$ cat src/rtl/freqm_gate_counter.sv
// Gate-window frequency counter: counts FX rising edges over GATE_CYC cycles of CLK into a 4-digit BCD result.
// Result lands GATE_CYC+2 cycles after RUN is sampled; there is no backpressure, and VALID is a single-cycle strobe.
module freqm_gate_counter #(
    parameter int unsigned GATE_CYC = 1000
) (
    input  logic        CLK,
    input  logic        nCLR,
    input  logic        RUN,
    input  logic        FX,
    output logic [15:0] Q,
    output logic        OVF,
    output logic        VALID,
    output logic        GATE
);

    localparam logic [1:0] ST_IDLE  = 2'd0;
    localparam logic [1:0] ST_CLEAR = 2'd1;
    localparam logic [1:0] ST_COUNT = 2'd2;
    localparam logic [1:0] ST_LATCH = 2'd3;

    localparam logic [31:0] LAST_CYC = 32'(GATE_CYC - 1);

    logic [1:0]  state;
    logic [1:0]  state_nxt;
    logic [31:0] timer;
    logic [15:0] cnt;
    logic [15:0] cnt_inc;
    logic [15:0] cnt_nxt;
    logic        cnt_carry;
    logic        carry;
    logic        sticky;
    logic        sticky_nxt;
    logic        fx_meta;
    logic        fx_sync;
    logic        fx_prev;
    logic        fx_rise;
    logic        count_en;
    logic        last_cyc;

    // FX is asynchronous: two flops for metastability, a third to find the rising edge.
    always_ff @(negedge CLK or negedge nCLR) begin
        if (!nCLR) begin
            fx_meta <= 1'b0;
            fx_sync <= 1'b0;
            fx_prev <= 1'b0;
        end else begin
            fx_meta <= FX;
            fx_sync <= fx_meta;
            fx_prev <= fx_sync;
        end
    end

    assign fx_rise  = fx_sync & ~fx_prev;
    assign count_en = (state == ST_COUNT) && fx_rise;
    assign last_cyc = (state == ST_COUNT) && (timer == LAST_CYC);

    // Decimal ripple increment: each digit rolls 9 -> 0 and passes the carry upward.
    always_comb begin
        cnt_inc = cnt;
        carry   = 1'b1;
        for (int d = 0; d < 4; d++) begin
            if (carry) begin
                if (cnt[4*d +: 4] == 4'd9) begin
                    cnt_inc[4*d +: 4] = 4'd0;
                end else begin
                    cnt_inc[4*d +: 4] = cnt[4*d +: 4] + 4'd1;
                    carry             = 1'b0;
                end
            end
        end
        cnt_carry = carry;
    end

    always_comb begin
        cnt_nxt    = cnt;
        sticky_nxt = sticky;
        if (count_en) begin
            cnt_nxt    = cnt_inc;
            sticky_nxt = sticky | cnt_carry;
        end
    end

    // RUN is only consulted in IDLE and LATCH, so dropping it mid-window lets the window finish.
    always_comb begin
        state_nxt = state;
        case (state)
            ST_IDLE:  state_nxt = RUN ? ST_CLEAR : ST_IDLE;
            ST_CLEAR: state_nxt = ST_COUNT;
            ST_COUNT: state_nxt = last_cyc ? ST_LATCH : ST_COUNT;
            ST_LATCH: state_nxt = RUN ? ST_CLEAR : ST_IDLE;
            default:  state_nxt = ST_IDLE;
        endcase
    end

    always_ff @(negedge CLK or negedge nCLR) begin
        if (!nCLR) begin
            state <= ST_IDLE;
        end else begin
            state <= state_nxt;
        end
    end

    always_ff @(negedge CLK or negedge nCLR) begin
        if (!nCLR) begin
            timer  <= '0;
            cnt    <= '0;
            sticky <= 1'b0;
        end else begin
            case (state)
                ST_CLEAR: begin
                    timer  <= '0;
                    cnt    <= '0;
                    sticky <= 1'b0;
                end
                ST_COUNT: begin
                    timer  <= timer + 32'd1;
                    cnt    <= cnt_nxt;
                    sticky <= sticky_nxt;
                end
                default: ;
            endcase
        end
    end

    // Result is captured from the next-count value so an edge in the final COUNT cycle is included.
    always_ff @(negedge CLK or negedge nCLR) begin
        if (!nCLR) begin
            Q   <= '0;
            OVF <= 1'b0;
        end else if (last_cyc) begin
            Q   <= cnt_nxt;
            OVF <= sticky_nxt;
        end
    end

    assign VALID = (state == ST_LATCH);
    assign GATE  = (state == ST_COUNT);

endmodule

$ cat config.mk
export PLATFORM = ihp-sg13g2
export DESIGN_NAME = freqm_gate_counter
export DESIGN_NICKNAME = d
export VERILOG_FILES = /design/src/rtl/freqm_gate_counter.sv
export SDC_FILE = /design/constraint.sdc
export NUM_CORES = 1
export LEC_CHECK = 0
export BUFFER_PORTS_ARGS = -buffer_cell sg13g2_buf_2
export CORE_MARGIN = 24
export CORE_UTILIZATION = 61
export CTS_BUF_LIST = sg13g2_buf_16
export DETAILED_ROUTE_END_ITERATION = 6
export HOLD_SLACK_MARGIN = 0.02
export PLACE_DENSITY_LB_ADDON = 0.12
export SLEW_MARGIN = 30
export SYNTH_ARGS = -nofsm -noshare
export SYNTH_HDL_FRONTEND = slang
export SYNTH_SLANG_ARGS = --single-unit
$ cat constraint.sdc
create_clock -name CLK -period 2.25 [get_ports CLK]
set_clock_uncertainty 0.15 [all_clocks]
set_input_delay 0.1125 -clock CLK [delete_from_list [all_inputs] [get_ports CLK]]
set_output_delay 0.1125 -clock CLK [all_outputs]
set_load 0.02 [all_outputs]
-- Word level (Yosys, flattened, before mapping)
Index checks and enable logic that the tools add are counted.
- bits in registers: 71
- output and inout port bits: 19
- logic and storage cells: 52
- bitwise operators: 3
- equal/unequal tests: 8
- reductions and logical operators: 5
- multiplexer cells: 22
- $add $sub $neg: 5
- operator list (operator ; number):
    $pmux W32 S2 ; 1
    $add A32 B1 Y32 const B ; 1
    $eq A32 B10 Y1 const B ; 1
    $pmux W16 S2 ; 1
    $mux W4 ; 7
    $add A4 B1 Y4 const B ; 4
    $eq A4 B4 Y1 const B ; 4
    $mux W16 ; 1
    $mux W1 ; 10
    $pmux W2 S3 ; 1
    $eq A2 B2 Y1 const B ; 2
    $eq A2 B1 Y1 const B ; 1
    $logic_and A1 B1 Y1 ; 2
    $logic_not A2 Y1 ; 1
    $pmux W1 S2 ; 1
    $reduce_bool A2 Y1 ; 1
    $reduce_or A2 Y1 ; 1
    $and A1 B1 Y1 ; 1
    $not A1 Y1 ; 1
    $or A1 B1 Y1 ; 1

-- Depth between registers and ports, before layout
Gate-level depths: netlist (run 1).
- depth after elaboration: 8
- mapped depth: 10

==> metrics, run 1 <==
status complete, but fails checks; failing checks max-fanout violations; Final ANT Viol Nets 0; fin cells 598; Inserted Diodes 0; number of global-route vias before repair 3,686; CP delay by family, top flip-flops; Crit Path Category flip-flop to output port; dpl cells 502; Levels on crit path 3; CTS max path bufs 2; hold path cells 0; via count between 3,000 and 4,000; Die Y around 160 um; CP Cell Sequence inv_1, nor2_1, buf_2; VDD IR max approximately 6500 uV; internal power slightly above 3 mW; hold path start fx_meta; WHS 0.04016 ns; critical path required time around 2.0 ns; final net count a little under 600; CP Max Fanout 6; R2R Path Start timer[1]; most common cell in the netlist dfrbpq_1; Leak about 230 nW; area of placed instances about 7500 um2; post-synthesis cell type count 28; RePlAce Congestion 0.4565; Reg power frac between 40% and 50%; H-tree depth 4; power density cells about 440 nW/um2; register bit total from synthesis 71; Detailed Place HPWL 10.00 mm; FF-to-FF End Q[4]; WP data arrival 1.89 ns; Max Slew Vio Count 0; GR Util All Layers around 8.3%; # IOs 23; global-route wire length before repair 23.28 mm; Num CTS Buffers 17; global route overflow 0; Root Buffer buf_16; Worst path max stage delay 0.23 ns; number of placement rows 28; Chip Width between 150 and 200 um; design area between 8000 and 9000 um2; clock sinks roughly 70; DP Worst Slack approximately 0.12 ns; Post-CTS Setup Bufs 0; Mapped Nets 480; mean post-synth cell area 15.25 um2; r2r worst-path depth 6; synth warn 1; DIE AREA about 25,000 um2; register area share after synthesis 47.92%; total negative slack 0 ns; Synth area leader dfrbpq_1; Well Taps 0; reg2reg setup slack ~0.43 ns; Max Cap Viol 0; final hold vios 0; final wirelength about 14 mm; Slowest-stage cell, CP dfrbpq_1; vias per cell 6.453; number of buffers added on ports 22; largest net degree at the start of global routing 17; Reg area 3478 um2; Hold Crit Class flip-flop to flip-flop; Worst Hold End fx_sync; CTS tree built; core region area about 12,000 um2; startpoint types flip-flop; wire per inst between 20 and 25 um; Post-CTS Hold Buffers 0; setup violators final 0; multi-input logic area between 3000 and 4000 um2; Clk Latency, worst-skew pair ~0.25 ns; Worst Slack Setup Final roughly 0.10 ns; Main synth FF type dfrbpq_1; Area growth syn-to-layout 19.62%; logic gate share of total power under 10%; max-fanout violation count 1; Post-synth top cells 71 x dfrbpq_1, 55 x o21ai_1, 45 x nand2_1; Buf/Inv on CP 2; share of cells above drive strength 1 9.030%; Initial Util ~63%; cells after synthesis roughly 480; Clock Power Share between 40 and 50%; initial antenna violation count 0; DRC viols 0; max_slew headroom between 80% and 90%; synth top area cells dfrbpq_1 48%, o21ai_1 6.9%, nand3_1 4.9%, nand2_1 4.5%, a21oi_1 3.7%; Sw Share 20.37%; clock transition at the registers of the reported paths about 0.04 ns; CTS resizes 0; worst slew pin tran approximately 0.47 ns; RSZ-0062 raised after global routing no; Pre-antenna DRT Iters 4; Synth top area share a little under half; Net Switching between 0.7 and 0.8 mW; initial DRC count 310; synthesized area about 7300 um2; crit end category output port; Fillers roughly 530
==> layout by cell type (no fill, tap or decap), types with 3 or more instances in the layout <==
master,n
and4_1,3
nor2_1,31
mux2_1,9
buf_1,38
o21ai_1,55
or2_1,4
nor3_1,17
buf_2,27
a21oi_1,30
xnor2_1,5
buf_16,17
nor2b_1,11
or3_1,5
inv_1,103
nor4_1,14
nand2b_1,8
and3_1,4
nand4_1,21
and2_1,10
a22oi_1,11
nand3_1,39
nand2_1,45
a21o_1,4
nor4_2,5
dfrbpq_1,71
xor2_1,3
==> routing by layer <==
| layer | up-vias | global-route usage [%] | routed length (um) |
|---|---|---|---|
| Metal3 | 169 | 11.44 | 5596 |
| Metal2 | 1723 | 23.22 | 8096 |
| Metal5 | - | 0 | 21 |
| Metal1 | 1964 | - | - |
| Metal4 | 3 | 0 | 696 |
==> logic make-up (layout without fill, tap and decap cells) <==
family	after synthesis	in the layout	synth area share [%]
and+or+nand+nor	220	220	28.22
AOI/OAI and AO/OA	100	100	12.97
DFF	71	71	47.92
buffers and inverters	68	190	7.049
muxes	9	9	2.250
xor gates and xnor gates	8	8	1.600
==> how the worst max path moves through the flow <==
stage / slack [ns] / end / startpoint
2_1_floorplan: 0.27 / GATE / state[1]
3_3_place_gp: 0.26 / timer[22] / nCLR
3_5_place_dp: 0.12 / Q[10] / nCLR
4_1_cts: 0.07 / VALID / state[0]
5_1_grt: 0.03 / VALID / state[1]
6_report: 0.10 / VALID / state[1]
==> state kept, by name (all words and copies together), names as in the netlist <==
register  flops
fx_prev       1
sticky        1
timer        32
cnt          16
fx_meta       1
OVF           1
fx_sync       1
Q            16
state         2
==> final cells by class <==
type	count	area share (%)
flip-flops and latches	71	40.05
multi-input cells	337	37.65
clock buffers	17	8.880
repair buffers	69	6.874
clock inverters	80	5.015
inverters	24	1.525
==> worst register-to-register path, stage by stage (launching register included) <==
cell      delay [ns]
dfrbpq_1        0.25
nand3_1         0.27
or3_1           0.25
nor4_2          0.42
buf_2           0.23
nor2_1          0.05
a21oi_1         0.07
==> metrics by stage <==
| step | util [%] | power, mW |
|---|---|---|
| finish | 75.30 | 3.788 |
| global route | 75.30 | 3.935 |
| CTS | 75.28 | 3.786 |
| detailed placement | 64.87 | 2.088 |
| global placement | 64.80 | 2.083 |
| floorplan | - | 2.040 |
==> power groups by stage <==
stage | Combinational (mW) | Clock (mW) | Sequential [mW]
floorplan | 0.125 | 0.136 | 1.78
global placement | 0.143 | 0.136 | 1.80
detailed placement | 0.146 | 0.136 | 1.81
CTS | 0.149 | 1.85 | 1.79
global route | 0.168 | 1.97 | 1.80
finish | 0.151 | 1.84 | 1.79
No activity file was read; power rests on OpenSTA's default activity.
==> run 2, diff against run 1 <==
==> constraint.sdc (replaced) <==
create_clock -name CLK -period 2.25 [get_ports CLK]
set_clock_uncertainty 0.15 [all_clocks]
set_input_delay 0.1125 -clock CLK [delete_from_list [all_inputs] [get_ports CLK]]
set_output_delay 0.1125 -clock CLK [all_outputs]
set_load 0.01 [all_outputs]
==> run 2 against run 1 <==
  * The run still ends with max-fanout violations unresolved
  * Count of clock-buffer cells in the layout did not move
  * Core utilization fell by 0.72 points
  * Global-route usage fell by 0.31 points
  * First-iteration DRC count rose by 33%
  * Sequential cell count did not move
  * Hold slack improved by 0.0048 ns
  * Via count fell by 0.41%
  * Register-to-register slack barely moved
  * Sequential power barely moved
  * Cell count fell by 1.3%
  * Die area did not move
  * Critical path depth did not move
==> metrics, run 2 (same netlist as run 1, synthesis figures left out) <==
status complete, but fails checks (unchanged); failing checks max-fanout violations (unchanged); Well Taps 0 (unchanged); Max Cap Viol 0 (unchanged); Inserted Diodes 0 (unchanged); global-route wire length before repair 22.86 mm (was 23.28 mm); crit end category output port (unchanged); CTS max path bufs 2 (unchanged); startpoint types flip-flop (unchanged); CTS tree built (unchanged); reg2reg setup slack 0.43 ns (about the same); initial antenna violation count 0 (unchanged); Chip Width 157.1 um (unchanged); Final ANT Viol Nets 0 (unchanged); via count 3,843 (was 3,859); CP Max Fanout 5 (was 6); max_slew headroom 82.28% (was 81.32%); number of buffers added on ports 22 (unchanged); Crit Path Category flip-flop to output port (unchanged); Initial Util 62.95% (unchanged); WP data arrival 1.88 ns (was 1.89 ns); DRC viols 0 (unchanged); Post-CTS Setup Bufs 0 (unchanged); global route overflow 0 (unchanged); number of global-route vias before repair 3,733 (was 3,686); wire per inst 23.68 um (was 24.10 um); GR Util All Layers 8.004% (was 8.318%); worst slew pin tran 0.4443 ns (was 0.4684 ns); Reg with most FFs timer (unchanged); Max Slew Vio Count 0 (unchanged); most common cell after layout, fill and taps aside inv_1 (unchanged); max-fanout violation count 1 (unchanged); Clk Latency, worst-skew pair 0.25 ns (about the same); clock sinks 71 (unchanged); Hold Crit Class flip-flop to flip-flop (unchanged); Root Buffer buf_16 (unchanged); largest net degree at the start of global routing 17 (unchanged); Util after Layout 74.58% (was 75.30%); Die Y 157.1 um (unchanged); critical path required time 1.99 ns (about the same); H-tree depth 4 (unchanged); final wirelength 13.97 mm (was 14.41 mm); hold path start fx_meta (unchanged); initial DRC count 413 (was 310); top flop regs timer (32), Q (16), cnt (16) (unchanged); vias per cell 6.514 (was 6.453); Leak 235.6 nW (was 230.5 nW); R2R Path Start timer[1] (unchanged); max reg flops 32 (unchanged); core region area 11,530 um2 (unchanged); Pre-antenna DRT Iters 4 (unchanged); Worst Setup SP state[0] (was state[1]); share of cells above drive strength 1 9.153% (was 9.030%); number of placement rows 28 (unchanged); # IOs 23 (unchanged); RePlAce Congestion 0.4568 (was 0.4565); final hold vios 0 (unchanged); Area growth syn-to-layout 18.47% (was 19.62%); VDD IR max 3944 uV (was 6516 uV); power density cells 439.0 nW/um2 (was 436.2 nW/um2); most frequent cells in the layout 104 x inv_1, 70 x dfrbpq_1, 55 x o21ai_1, 45 x nand2_1, 39 x nand3_1 (was 103 x inv_1, 71 x dfrbpq_1, 55 x o21ai_1, 45 x nand2_1, 39 x nand3_1); RSZ-0062 raised after global routing no (unchanged); setup violators final 0 (unchanged); total negative slack 0 ns (unchanged); Detailed Place HPWL 9.761 mm (was 10.00 mm); Num CTS Buffers 17 (unchanged); final net count 587 (was 595); clock transition at the registers of the reported paths 0.03 ns (was 0.04 ns); DIE AREA 24,680 um2 (unchanged); Fillers 527 (was 529)
run 2: cell count changes in the layout (fill, tap and decap cells not counted), sizes merged:
cell  delta
buf      -8
run 2: path summary, 6_finish.rpt:
check                             to  depth (start not counted)
setup / recovery               VALID                          3
hold / removal               fx_sync                          0
setup reg to reg                Q[8]                          6
hold reg to reg              fx_sync                          0
max in group asynchronous     cnt[5]                          3
min in group asynchronous  timer[21]                          1
run 2: critical path, cell delays in order (launching register included):
cell and delay, ns:
dfrbpq_1 0.20, inv_1 0.09, nor2_1 0.11, buf_2 0.12
run 2: power by group:
part | total, mW | switching (mW) | internal, mW
sequential | 1.79 | 0.0360 | 1.76
clock | 1.83 | 0.631 | 1.20
combinational | 0.149 | 0.0954 | 0.0539
run 2: layer usage:
layer	vias to the layer above	wire, um	global-route usage (%)
Metal1	1942	-	-
Metal2	1727	7649	21.99
Metal3	174	5526	11.19
Metal4	0	794	0.1120
Metal5	-	0	0
run 2: what timing repair did:
action | 4_1_cts | 5_1_grt
endpoints found under the setup margin | 0 | 1
hold buffers | 0 | 0
gates resized for setup | 0 | 1
run 2: per-stage QoR:
stage	instances	hold slack [ns]	area [um2]	setup slack [ns]	power [mW]
after CTS	590	0.04598	8598	0.06075	3.775
after global placement	494	0.03409	7397	0.2474	2.079
after global routing	590	0.05059	8600	0.03179	3.929
after detailed placement	494	0.03422	7397	0.2529	2.086
after floorplan	476	0.03358	7259	0.2835	2.040
final	590	0.04499	8600	0.1062	3.775
run 2: area by class of cell:
cell class | instances | area [um2] | area share, %
clock inverters | 80 | 435.5 | 5.063
clock buffers | 17 | 771.1 | 8.966
multi-input cells | 337 | 3270 | 38.02
repair buffers | 61 | 513.5 | 5.970
inverters | 24 | 130.6 | 1.519
flip-flops and latches | 71 | 3480 | 40.46
